## src/rtl/d_ff_pipe_pkg.sv

```systemverilog
// rtl/d_ff_pipe_pkg.sv - shared constants and helpers for the elastic register pipeline
// Contents:
//   DEFAULT_WIDTH / DEFAULT_DEPTH  default data width and stage count
//   occ_w(depth)                   width of an occupancy count that reaches depth
package d_ff_pipe_pkg;

  localparam int DEFAULT_WIDTH = 8;
  localparam int DEFAULT_DEPTH = 3;

  // The count must be able to hold the value DEPTH itself, hence depth+1.
  function automatic int occ_w(input int depth);
    return $clog2(depth + 1);
  endfunction

endpackage

```

## src/rtl/d_ff_pipe_if.sv

```systemverilog
// rtl/d_ff_pipe_if.sv - valid/ready handshake bundle around the elastic pipeline
// Signals:
//   in_valid/in_data/in_ready     upstream side (producer -> pipeline)
//   out_valid/out_data/out_ready  downstream side (pipeline -> consumer)
// Modports:
//   slave   the pipeline itself
//   master  the surrounding producer/consumer environment
interface d_ff_pipe_if
  import d_ff_pipe_pkg::*;
#(
  parameter int WIDTH = DEFAULT_WIDTH
);

  logic             in_valid;
  logic [WIDTH-1:0] in_data;
  logic             in_ready;
  logic             out_valid;
  logic [WIDTH-1:0] out_data;
  logic             out_ready;

  modport master (
    output in_valid, in_data, out_ready,
    input  in_ready, out_valid, out_data
  );

  modport slave (
    input  in_valid, in_data, out_ready,
    output in_ready, out_valid, out_data
  );

endinterface

```

## src/rtl/d_ff_stage.sv

```systemverilog
// rtl/d_ff_stage.sv - one elastic register stage (valid bit + data word)
// Ports:
//   clk, rst         rising-edge clock, asynchronous active-low reset
//   clr              synchronous flush to the empty/RESET_VAL state
//   up_valid/up_data word offered by the previous stage (or pipeline input)
//   down_ready       the next stage (or consumer) can take this stage's word
//   valid/data       registered contents of this stage
module d_ff_stage
  import d_ff_pipe_pkg::*;
#(
  parameter int               WIDTH     = DEFAULT_WIDTH,
  parameter logic [WIDTH-1:0] RESET_VAL = '0
) (
  input  logic             clk,
  input  logic             rst,
  input  logic             clr,
  input  logic             up_valid,
  input  logic [WIDTH-1:0] up_data,
  input  logic             down_ready,
  output logic             valid,
  output logic [WIDTH-1:0] data
);

  // An empty stage always accepts, which is what lets bubbles collapse.
  logic ready;
  assign ready = !valid || down_ready;

  always_ff @(posedge clk or negedge rst) begin
    if (!rst) begin
      valid <= 1'b0;
      data  <= RESET_VAL;
    end else if (clr) begin
      valid <= 1'b0;
      data  <= RESET_VAL;
    end else if (ready) begin
      valid <= up_valid;
      // A bubble moving in only clears valid; data keeps its old value.
      if (up_valid) begin
        data <= up_data;
      end
    end
  end

endmodule

```

## src/rtl/d_ff_pipe.sv

```systemverilog
// rtl/d_ff_pipe.sv - WIDTH-bit, DEPTH-stage elastic register pipeline
// Ports:
//   clk, rst   rising-edge clock, asynchronous active-low reset
//   clr        synchronous flush of every stage
//   bus        valid/ready handshake bundle (slave side)
//   occupancy  registered count of valid stages
module d_ff_pipe
  import d_ff_pipe_pkg::*;
#(
  parameter int               WIDTH     = DEFAULT_WIDTH,
  parameter int               DEPTH     = DEFAULT_DEPTH,
  parameter logic [WIDTH-1:0] RESET_VAL = '0
) (
  input  logic                    clk,
  input  logic                    rst,
  input  logic                    clr,
  d_ff_pipe_if.slave              bus,
  output logic [occ_w(DEPTH)-1:0] occupancy
);

  localparam int OW = occ_w(DEPTH);

  logic [DEPTH-1:0] valid;
  logic [WIDTH-1:0] data [DEPTH];
  logic [DEPTH-1:0] down_ready;
  logic             in_xfer;
  logic             out_xfer;

  // Ready ripples from the output back to the input. It is accumulated from
  // the valid bits in one pass so no signal feeds back into itself.
  always_comb begin
    logic acc;
    acc        = bus.out_ready;
    down_ready = '0;
    for (int i = DEPTH - 1; i >= 0; i--) begin
      down_ready[i] = acc;
      acc           = acc || !valid[i];
    end
    bus.in_ready = acc;
  end

  for (genvar i = 0; i < DEPTH; i++) begin : g_stage
    logic             up_valid;
    logic [WIDTH-1:0] up_data;

    if (i == 0) begin : g_head
      assign up_valid = bus.in_valid;
      assign up_data  = bus.in_data;
    end else begin : g_body
      assign up_valid = valid[i-1];
      assign up_data  = data[i-1];
    end

    d_ff_stage #(
      .WIDTH     (WIDTH),
      .RESET_VAL (RESET_VAL)
    ) u_stage (
      .clk        (clk),
      .rst        (rst),
      .clr        (clr),
      .up_valid   (up_valid),
      .up_data    (up_data),
      .down_ready (down_ready[i]),
      .valid      (valid[i]),
      .data       (data[i])
    );
  end

  assign bus.out_valid = valid[DEPTH-1];
  assign bus.out_data  = data[DEPTH-1];

  assign in_xfer  = bus.in_valid && bus.in_ready;
  assign out_xfer = bus.out_valid && bus.out_ready;

  // Tracks the popcount of valid bits without an adder tree.
  always_ff @(posedge clk or negedge rst) begin
    if (!rst) begin
      occupancy <= '0;
    end else if (clr) begin
      occupancy <= '0;
    end else if (in_xfer && !out_xfer) begin
      occupancy <= occupancy + OW'(1);
    end else if (out_xfer && !in_xfer) begin
      occupancy <= occupancy - OW'(1);
    end
  end

endmodule

```

## src/flat_wrapper.sv

```systemverilog
// flat-port wrapper written by rule: the top's interface ports become plain ports
module d_ff_pipe_flat import d_ff_pipe_pkg::*;
#(
  parameter int               WIDTH     = DEFAULT_WIDTH,
  parameter int               DEPTH     = DEFAULT_DEPTH,
  parameter logic [WIDTH-1:0] RESET_VAL = '0
)
  (clk, rst, clr, occupancy, bus_in_valid, bus_in_data, bus_out_ready, bus_in_ready, bus_out_valid, bus_out_data);
  d_ff_pipe_if #(.WIDTH(WIDTH)) bus_i ();
  input  logic clk;
  input  logic rst;
  input  logic clr;
  output logic [occ_w(DEPTH)-1:0] occupancy;
  input wire logic [$bits(bus_i.in_valid)-1:0] bus_in_valid;
  input wire logic [$bits(bus_i.in_data)-1:0] bus_in_data;
  input wire logic [$bits(bus_i.out_ready)-1:0] bus_out_ready;
  output wire logic [$bits(bus_i.in_ready)-1:0] bus_in_ready;
  output wire logic [$bits(bus_i.out_valid)-1:0] bus_out_valid;
  output wire logic [$bits(bus_i.out_data)-1:0] bus_out_data;
  assign bus_i.in_valid = bus_in_valid;
  assign bus_i.in_data = bus_in_data;
  assign bus_i.out_ready = bus_out_ready;
  assign bus_in_ready = bus_i.in_ready;
  assign bus_out_valid = bus_i.out_valid;
  assign bus_out_data = bus_i.out_data;
  d_ff_pipe #(.WIDTH(WIDTH), .DEPTH(DEPTH), .RESET_VAL(RESET_VAL)) u_core (.clk(clk), .rst(rst), .clr(clr), .bus(bus_i), .occupancy(occupancy));
endmodule
```

## config.mk

```make
export PLATFORM = ihp-sg13g2
export DESIGN_NAME = d_ff_pipe_flat
export DESIGN_NICKNAME = d
export VERILOG_FILES = /design/src/rtl/d_ff_pipe_pkg.sv /design/src/rtl/d_ff_pipe_if.sv /design/src/rtl/d_ff_stage.sv /design/src/rtl/d_ff_pipe.sv /design/src/flat_wrapper.sv
export SDC_FILE = /design/constraint.sdc
export NUM_CORES = 1
export LEC_CHECK = 0
export ABC_AREA = 1
export BUFFER_PORTS_ARGS = -buffer_cell sg13g2_buf_1
export CORE_MARGIN = 22
export CORE_UTILIZATION = 49
export CTS_CLUSTER_SIZE = 5
export DETAILED_ROUTE_END_ITERATION = 12
export GPL_TIMING_DRIVEN = 0
export PLACE_DENSITY_LB_ADDON = 0.1
export SETUP_SLACK_MARGIN = 0.05
export SLEW_MARGIN = 20
export SYNTH_ARGS = -nofsm -noshare
export SYNTH_HDL_FRONTEND = slang
export SYNTH_SLANG_ARGS = --single-unit
export TNS_END_PERCENT = 1
```

## constraint.sdc

```tcl
create_clock -name clk -period 0.9 [get_ports clk]
set_input_delay 0.18 -clock clk [delete_from_list [all_inputs] [get_ports clk]]
set_output_delay 0.18 -clock clk [all_outputs]
set_load 0.01 [all_outputs]
```

==> flow_summary.toml, run 1 <==
[timing]
hold_viol = 0
rsz0062_at_grt = "yes"
max_freq_mhz = 1146
fin_skew_ps = 5.906
tightest_slew_ps = 225.0
finalCritPeriodShare = 0.9697
slew_headroom = 0.9103
finalMaxSlewViolations = 0
fin_crit_ps = 872.8
drv_fanout = 0
final-setup-viol-count = 0

[setup_path]
cp_max_fo = 4
path_buf_inv = 2
cpLargestDelayFamily = "flip-flops"
path_depth = 4
crit_chain = "nand2_1 > inv_1 > nand2_2 > buf_2"
required_ps = 720
cpPeakStageDelay_ps = 210
crit_start = "u_core.g_stage[1].u_stage.valid"
rr_worst_depth = 7
worstReg2RegStart = "u_core.g_stage[2].u_stage.valid"
endpoint_kind = "primary output"
worst-endpoint-arrival_ps = 690
cpMaxStageDelayCell = "dfrbpq_1"
critPathLaunchType = "register"
path_class = "reg2out"

[drt]
ant_nets = 0
initialDrtViolationCount = 29
drt_first_pass_iters = 4
wl_metal4_um = 2
wl_per_cell_um = 20.47
drc_errors = 0
wl_metal3_um = 1649
drt-metal2-wl_um = 1909
route.final.wire_length_um = 3561
vias = 890
via_per_inst = 5.115

[min_path]
hp-start = "clr"
hold_depth = 2
hold_path_class = "in2reg"

[die]
tap-cell-count = 0
core-area_um2 = 4380
die-area_um2 = 12700
start_util = 0.5278
fp.dieH_um = 112.7
rows = 17
ioPinCount = 25
die_w_um = 112.7

[clock_network]
path_clk_slew_ps = 50
clk_latency_ps = 220
cts_made_buffers = 9
clkSinkCount = 29
hold_buffers = 0
cts_max_level = 3
cts_tree = "done"
cts-root-buf = "buf_2"
cts.path.max_buffers = 2

[grt]
grt_pass1_wl_um = 5997
grt_pass1_vias = 1009
grt_remaining_overflow = 0
antenna_found_initial = 0
grt_max_degree = 9
grt_usage = 0.04463

[finish]
syn_to_final_growth_pct = 16.41
drive_gt1_frac = 0.2011
num_antenna_cells = 0
fin_cells = 174
fin_nets = 186

[synth]
synth_area_um2 = 2312
synthesis.nets = 143
synth.avg_cell_area_um2 = 17.78
ys_ff_latch = 29
yosysUniqueCellTypes = 16
synth_warnings = 1
seq_area_frac_synth = 0.6146
synth_cells = 130

[placement]
routabilityCongestion = 0.5004
place_inst = 159
port_buffers = 23
dpl.hpwl_um = 2820

[pwr]
vdd_drop_max_uv = 7326
pwr_density_cell_nw_per_um2 = 916.1
leakage_uw = 0.1195
p_total_uw = 2465

[run_status]
status = "completed"

[flow_run]
cap_violations = 0
-- layer usage --
| metal | up-vias | GRT usage | part of all wire |
|---|---|---|---|
| Metal3 | 2 | 0.07206 | 0.46 |
| Metal2 | 374 | 0.1115 | 0.54 |
| Metal1 | 514 | - | - |
| Metal5 | - | 0 | 0 |
| Metal4 | 0 | 0 | 0.00056 |
-- worst paths after layout --
path / to / slack (ps)
setup / recovery: bus_in_ready / 30
hold / removal: u_core.g_stage[2].u_stage.valid / 80
setup reg to reg: u_core.g_stage[1].u_stage.data[6] / 30
hold reg to reg: u_core.g_stage[1].u_stage.data[2] / 290
max in group asynchronous: u_core.g_stage[0].u_stage.data[1] / 110
min in group asynchronous: u_core.g_stage[1].u_stage.data[5] / 240
-- final cells by class --
cell class              count  area (µm²)
plain buffers               3       78.02
flip-flops and latches     29        1422
clock inverters             3       16.33
clock buffers               9       81.65
inverters                  22       134.3
fillers                   228        1689
repair buffers             32       266.7
multi-input cells          76       691.3
-- synth_stat cells (all sizes together) --
cell type | count | share of area
nand2 | 37 | 0.13
dfrbpq | 29 | 0.61
o21ai | 25 | 0.098
inv | 22 | 0.058
a21oi | 4 | 0.016
buf | 3 | 0.034
nand3 | 3 | 0.012
nor2 | 3 | 0.014
xnor2 | 2 | 0.013
and2 | 1 | 0.0039
nand2b | 1 | 0.0039
-- power by group --
part | switching (µW) | internal, µW
Combinational | 93.2 | 70.8
Clock | 280 | 205
Sequential | 17.5 | 1800
Total | 391 | 2070
-- stage by stage --
stage / worst slack [ps] / setup TNS [ps] / util / hold WS, ps / area (µm²)
finish: 27.23 / 0 / 0.6143 / 76.08 / 2691
global route: -58.90 / -553.9 / 0.6143 / 49.73 / 2691
CTS: 4.345 / 0 / 0.6040 / 64.49 / 2645
detailed placement: -112.1 / -1657 / 0.5758 / 280.0 / 2522
global placement: -179.8 / -5133 / 0.5659 / 277.4 / 2478
floorplan: 84.37 / 0 / - / 268.5 / 2312
-- state kept, by name, summed over array words and instances (netlist names) --
name,count
u_core.g_stage.u_stage.valid,3
u_core.occupancy,2
u_core.g_stage.u_stage.data,24
-- kinds of logic (layout without fill, tap and decap cells) --
family | count (synthesis) | after routing | share of synthesized area
buffers and inverters | 25 | 69 | 0.09184
AND/OR/NAND/NOR | 45 | 45 | 0.1672
flip-flops | 29 | 29 | 0.6146
AO/OA/AOI/OAI | 29 | 29 | 0.1138
XOR/XNOR | 2 | 2 | 0.01256
-- timing repair --
item / in CTS / in global routing
endpoints found under the setup margin: 23 / 28
pin swaps: 2 / 6
setup buffers: 2 / 1
resized for setup: 4 / 4
-- worst register-to-register path, stage by stage, from the launching register on --
cell and delay [ps]:
dfrbpq_2 200, inv_2 30, nor2_2 70, nand3_1 130
o21ai_1 100, buf_8 130, nand2_2 50, o21ai_1 40
-- cells in the final DEF (no fill, tap or decap) --
cell / n
buf_1: 29
dfrbpq_1: 28
o21ai_1: 25
nand2_1: 24
inv_1: 23
nand2_2: 13
buf_2: 11
nor2_2: 3
nand3_1: 3
a21oi_1: 3
buf_8: 3
xnor2_1: 2
inv_2: 1
buf_16: 1
inv_8: 1
a21oi_2: 1
and2_1: 1
nand2b_1: 1
dfrbpq_2: 1
Power figures use the tool's default switching activity.
==> run 2, diff against run 1 <==
--- a/config.mk
+++ b/config.mk
@@ -12,7 +12,7 @@
 export CTS_CLUSTER_SIZE = 5
 export DETAILED_ROUTE_END_ITERATION = 12
 export GPL_TIMING_DRIVEN = 0
-export PLACE_DENSITY_LB_ADDON = 0.1
+export PLACE_DENSITY = 0.7
 export SETUP_SLACK_MARGIN = 0.05
 export SLEW_MARGIN = 20
 export SYNTH_ARGS = -nofsm -noshare
==> run 2 against run 1 <==
Against the previous run:
- power is 0.24% higher
- via count rose by 3.3%
- largest cell class unchanged
- non-clock buffer count grew 3
- global-route usage up 0.099 points
- cell area rose by 0.13%
- count of clock-buffer cells in the layout did not move
- clock power rose by 2%
- sequential share of layout area grew 0.064 points
- core utilization up 0.083 points
- sequential power about the same
- wire length rose by 1.0%
- largest power group unchanged
- hold slack got worse by 17 ps
- critical endpoint unchanged
==> flow_summary.toml, run 2 (synthesis results as in run 1) <==
[clock_network]
hold_buffers = 0
clk_latency_ps = 230
path_clk_slew_ps = 50
clkSinkCount = 29
cts.path.max_buffers = 2
cts_tree = "done"
cts-root-buf = "buf_2"
cts_max_level = 3
cts_made_buffers = 9

[setup_path]
crit_end = "bus_in_ready"
cpLargestDelayFamily = "flip-flops"
worstReg2RegEnd = "u_core.g_stage[1].u_stage.data[1]"
rr_worst_depth = 7
path_class = "reg2out"
r2r_setup_slack_ps = 20
cpMaxStageDelayCell = "dfrbpq_2"
worst-endpoint-arrival_ps = 710
worstReg2RegStart = "u_core.g_stage[2].u_stage.valid"
endpoint_kind = "primary output"
crit_start = "u_core.g_stage[2].u_stage.valid"
cp_max_fo = 3
cpPeakStageDelay_ps = 200
path_buf_inv = 2
crit_chain = "inv_2 > nor2_2 > nand2_2 > buf_2"
critPathLaunchType = "register"
required_ps = 720
path_depth = 4

[grt]
grt_pass1_wl_um = 6055
grt_usage = 0.04562
grt_max_degree = 9
grt_remaining_overflow = 0
grt_pass1_vias = 1023
antenna_found_initial = 0

[die]
tap-cell-count = 0
start_util = 0.5278
ioPinCount = 25
die-area_um2 = 12700
rows = 17
fp.dieH_um = 112.7
core-area_um2 = 4380
die_w_um = 112.7

[finish]
num_antenna_cells = 0
reg_top3 = "u_core.g_stage.u_stage.data (24), u_core.g_stage.u_stage.valid (3), u_core.occupancy (2)"
syn_to_final_growth_pct = 16.56
largest-register = "u_core.g_stage.u_stage.data"
multiInputGateArea_um2 = 691.3
drive_gt1_frac = 0.2147
nFillCells = 233
regArea_um2 = 1426
final_common_cell = "buf_1"
postLayoutCellArea_um2 = 2694
final_cell_mix = "buf_1, dfrbpq_1, o21ai_1"
fin_nets = 189
largest_register_ffs = 24

[timing]
finalCritPeriodShare = 0.9902
rsz0062_at_grt = "yes"
hold_ws_ps = 58.59
tightest_slew_ps = 237.2
slew_headroom = 0.9054
finalMaxSlewViolations = 0
fin_skew_ps = 7.834
hold_viol = 0
final-setup-viol-count = 0
setup_tns_ps = 0
drv_fanout = 0
fin_crit_ps = 891.2
max_freq_mhz = 1122

[drt]
drt_first_pass_iters = 4
ant_nets = 0
vias = 919
via_per_inst = 5.192
wl_metal3_um = 1649
wl_metal4_um = 42
route.final.wire_length_um = 3597
drt-metal2-wl_um = 1905
drc_errors = 0
wl_per_cell_um = 20.32
initialDrtViolationCount = 12

[pwr]
pwr_density_cell_nw_per_um2 = 917.1
p_int_uw = 2071
p_total_uw = 2471
switching_power_uw = 400.3
p_clk_frac = 0.200
leakage_uw = 0.1184
combPwrFrac = 0.064
p_sw_frac = 0.1620
p_seq_frac = 0.735
vdd_drop_max_uv = 38950

[flow_run]
cap_violations = 0

[placement]
dpl_cell_area_um2 = 2522
routabilityCongestion = 0.5001
dpl.hpwl_um = 2702
port_buffers = 23

[run_status]
status = "completed"

[min_path]
hold_path_class = "in2reg"
==> run 2: changes by cell type in the layout (fill, tap and decap cells not counted) <==
cell,change
buf_1,+2
buf_2,+2
buf_8,-2
dfrbpq_1,-2
dfrbpq_2,+2
buf_4,+1
==> run 2: layer usage <==
layer | part of all wire | GRT usage
Metal3 | 0.46 | 0.07580
Metal5 | 0 | 0
Metal2 | 0.53 | 0.1111
Metal4 | 0.012 | 0
==> run 2: worst min-delay path by stage <==
stage	from	endpoint	depth (start not counted)
global placement	u_core.g_stage[1].u_stage.data[6]	u_core.g_stage[1].u_stage.data[6]	2
finish	clr	u_core.g_stage[0].u_stage.valid	2
CTS	clr	u_core.g_stage[0].u_stage.valid	2
floorplan	u_core.g_stage[1].u_stage.data[0]	u_core.g_stage[1].u_stage.data[0]	2
global route	clr	u_core.g_stage[2].u_stage.valid	2
detailed placement	u_core.g_stage[1].u_stage.data[7]	u_core.g_stage[1].u_stage.data[7]	2
==> run 2: metrics by stage <==
step	setup slack (ps)	std cells	utilization
2_1_floorplan	84.37	130	-
3_3_place_gp	-178.1	153	0.5659
3_5_place_dp	-129.6	159	0.5758
4_1_cts	17.12	177	0.6118
5_1_grt	-79.52	177	0.6152
6_report	8.785	177	0.6152
==> run 2: cell type report <==
class | instances | share of cell area
clock buffer | 9 | 0.03030
sequential | 29 | 0.5293
timing repair buffer | 35 | 0.09899
inverter | 22 | 0.04983
clock inverter | 3 | 0.006061
multi-input combinational | 76 | 0.2566
buffer | 3 | 0.02896
==> run 2: worst register-to-register path, delay by kind of cell, from the launching register on <==
| kind | cells | stage delay, ps |
|---|---|---|
| flip-flops | 1 | 200 |
| AND/OR/NAND/NOR | 3 | 250 |
| buffers and inverters | 2 | 160 |
| AO/OA/AOI/OAI | 2 | 150 |
==> run 2: what timing repair did <==
| item | 4_1_cts | 5_1_grt |
|---|---|---|
| endpoints found under the setup margin | 13 | 29 |
| resized for setup | 6 | 4 |
| pin swaps | 2 | 3 |
| setup buffers | 6 | 0 |
==> run 2: power by group through the flow <==
stage / clock network [µW] / logic [µW] / registers [µW]
after global placement: 0 / 145 / 1840
after floorplan: 0 / 91.2 / 1840
after detailed placement: 0 / 156 / 1840
final: 495 / 159 / 1820
after global routing: 565 / 180 / 1820
after CTS: 510 / 159 / 1820
==> run 3, diff against run 2 <==
--- a/config.mk
+++ b/config.mk
@@ -9,6 +9,7 @@
 export BUFFER_PORTS_ARGS = -buffer_cell sg13g2_buf_1
 export CORE_MARGIN = 22
 export CORE_UTILIZATION = 49
+export CTS_BUF_LIST = sg13g2_buf_2 sg13g2_buf_4 sg13g2_buf_8
 export CTS_CLUSTER_SIZE = 5
 export DETAILED_ROUTE_END_ITERATION = 12
 export GPL_TIMING_DRIVEN = 0
==> constraint.sdc (replaced) <==
create_clock -name clk -period 0.9 [get_ports clk]
set_input_delay 0.135 -clock clk [delete_from_list [all_inputs] [get_ports clk]]
set_output_delay 0.135 -clock clk [all_outputs]
set_load 0.01 [all_outputs]
==> run 3 against run 2 <==
Against the previous run:
- clock skew is 0.95 ps lower
- setup slack lost 8.7 ps
- power is 0.30% higher
- largest power group unchanged
- critical endpoint is now u_core.g_stage[1].u_stage.data[1]
- core utilization up 0.95 points
==> flow_summary.toml, run 3 (synthesis results as in run 1) <==
[finish]
final_common_cell = "buf_1"
drive_gt1_frac = 0.2179
largest-register = "u_core.g_stage.u_stage.data"
num_antenna_cells = 0
reg_top3 = "u_core.g_stage.u_stage.data (24), u_core.g_stage.u_stage.valid (3), u_core.occupancy (2)"
syn_to_final_growth_pct = 18.37
final_cell_mix = "buf_1, dfrbpq_1, o21ai_1"
fin_cells = 179
fin_nets = 191
largest_register_ffs = 24

[placement]
place_inst = 159
dpl.hpwl_um = 2702
routabilityCongestion = 0.5001
port_buffers = 23

[timing]
rsz0062_at_grt = "yes"
finalMaxSlewViolations = 0
hold_ws_ps = 50.65
fin_skew_ps = 6.886
max_freq_mhz = 1111
tightest_slew_ps = 234.6
final-setup-viol-count = 0
hold_viol = 0
drv_fanout = 0
finalCritPeriodShare = 0.9999
slew_headroom = 0.9065
fin_crit_ps = 899.9

[setup_path]
cp_max_fo = 8
worst_path_most_repeated_cell = "nand3_1"
critPathLaunchType = "register"
path_class = "reg2reg"
path_depth = 8
required_ps = 1020
cpPeakStageDelay_ps = 200
path_buf_inv = 4
cpMaxStageDelayCell = "dfrbpq_2"
rr_worst_depth = 8
crit_start = "u_core.g_stage[2].u_stage.valid"
endpoint_kind = "register"
worst-endpoint-arrival_ps = 1020
r2r_setup_slack_ps = 0.1
cpLargestDelayFamily = "buffers and inverters"
worstReg2RegStart = "u_core.g_stage[2].u_stage.valid"
crit_end = "u_core.g_stage[1].u_stage.data[1]"
crit_chain = "inv_2 > nor2_2 > nand3_1 > buf_1 > nand3_1 > buf_2 > buf_8 > o21ai_1"
worstReg2RegEnd = "u_core.g_stage[1].u_stage.data[1]"

[grt]
antenna_found_initial = 0
grt_pass1_vias = 1014
grt_usage = 0.04529
grt_max_degree = 9
grt_remaining_overflow = 0
grt_pass1_wl_um = 5997

[flow_run]
cap_violations = 0

[drt]
route.final.wire_length_um = 3658
drt-metal2-wl_um = 1937
ant_nets = 0
vias = 916
wl_per_cell_um = 20.44
via_per_inst = 5.117
drc_errors = 0
wl_metal3_um = 1696
drt_first_pass_iters = 4
wl_metal4_um = 24
initialDrtViolationCount = 19

[min_path]
hold_path_class = "in2reg"
hold_depth = 3

[die]
die_w_um = 112.7
fp.dieH_um = 112.7
start_util = 0.5278
tap-cell-count = 0
ioPinCount = 25
die-area_um2 = 12700
core-area_um2 = 4380
rows = 17

[pwr]
pwr_density_cell_nw_per_um2 = 905.8
leakage_uw = 0.1169
vdd_drop_max_uv = 41090

[clock_network]
cts_tree = "done"
path_clk_slew_ps = 50
cts.path.max_buffers = 2
cts_max_level = 3
cts-root-buf = "buf_2"
cts_made_buffers = 9
clk_latency_ps = 240
clkSinkCount = 29

[run_status]
status = "completed"
[run 3: cell count changes in the layout (fill, tap and decap cells not counted)]
| cell | delta |
|---|---|
| nand2_1 | -4 |
| nand2_2 | +4 |
| buf_1 | +3 |
| buf_2 | -2 |
| buf_4 | -1 |
| buf_8 | +1 |
| dfrbpq_1 | +1 |
| dfrbpq_2 | -1 |
| dlygate4sd3_1 | +1 |
[run 3: final cells by class]
class / instances / area, µm²
Fill cell: 228 / 1644
Clock inverter: 3 / 16.33
Inverter: 22 / 134.3
Timing Repair Buffer: 37 / 295.7
Buffer: 3 / 78.02
Clock buffer: 9 / 81.65
Sequential cell: 29 / 1424
Multi-Input combinational cell: 76 / 705.8
[run 3: metrics by stage]
step / utilization / TNS [ps] / power, µW / worst slack (ps) / instance area, µm²
floorplan: - / 0 / 1933 / 84.37 / 2312
global placement: 0.5659 / -3788 / 1983 / -133.1 / 2478
detailed placement: 0.5758 / -1049 / 1995 / -84.64 / 2522
CTS: 0.6089 / 0 / 2484 / 26.58 / 2667
global route: 0.6247 / -575.7 / 2568 / -64.79 / 2736
finish: 0.6247 / 0 / 2478 / 0.1218 / 2736
[run 3: worst min-delay path by stage]
| stage | start | end | slack, ps |
|---|---|---|---|
| 2_1_floorplan | rst | u_core.g_stage[0].u_stage.data[0] | 230 |
| 4_1_cts | clr | u_core.g_stage[0].u_stage.valid | 10 |
| 5_1_grt | bus_in_data[2] | u_core.g_stage[0].u_stage.data[2] | 30 |
| 3_3_place_gp | clr | u_core.g_stage[2].u_stage.valid | 260 |
| 3_5_place_dp | clr | u_core.g_stage[2].u_stage.valid | 260 |
| 6_report | bus_in_data[2] | u_core.g_stage[0].u_stage.data[2] | 50 |
[run 3: worst register-to-register path, stage by stage, from the launching register on]
cell and delay [ps]:
dfrbpq_2 200, inv_2 30, nor2_2 80, nand3_1 120, buf_1 100, nand3_1 30, buf_2 80, buf_8 80
o21ai_1 60
[run 3: where the power goes]
group          switching [µW]  internal (µW)
clock network             291            205
registers                17.8           1800
logic                    94.9           71.0
total                     404           2070
[run 3: layer usage]
metal | share of wire | GRT usage | vias up
Metal1 | - | - | 525
Metal2 | 0.53 | 0.1095 | 383
Metal3 | 0.46 | 0.07580 | 8
Metal4 | 0.0066 | 0 | 0
Metal5 | 0 | 0 | -
[run 3: what timing repair did]
action,CTS,global route
setup endpoints to repair,13,28
setup buffers,4,3
resized for setup,4,8
pin swaps,1,10
endpoints found under the hold margin,0,2
hold buffers,0,1
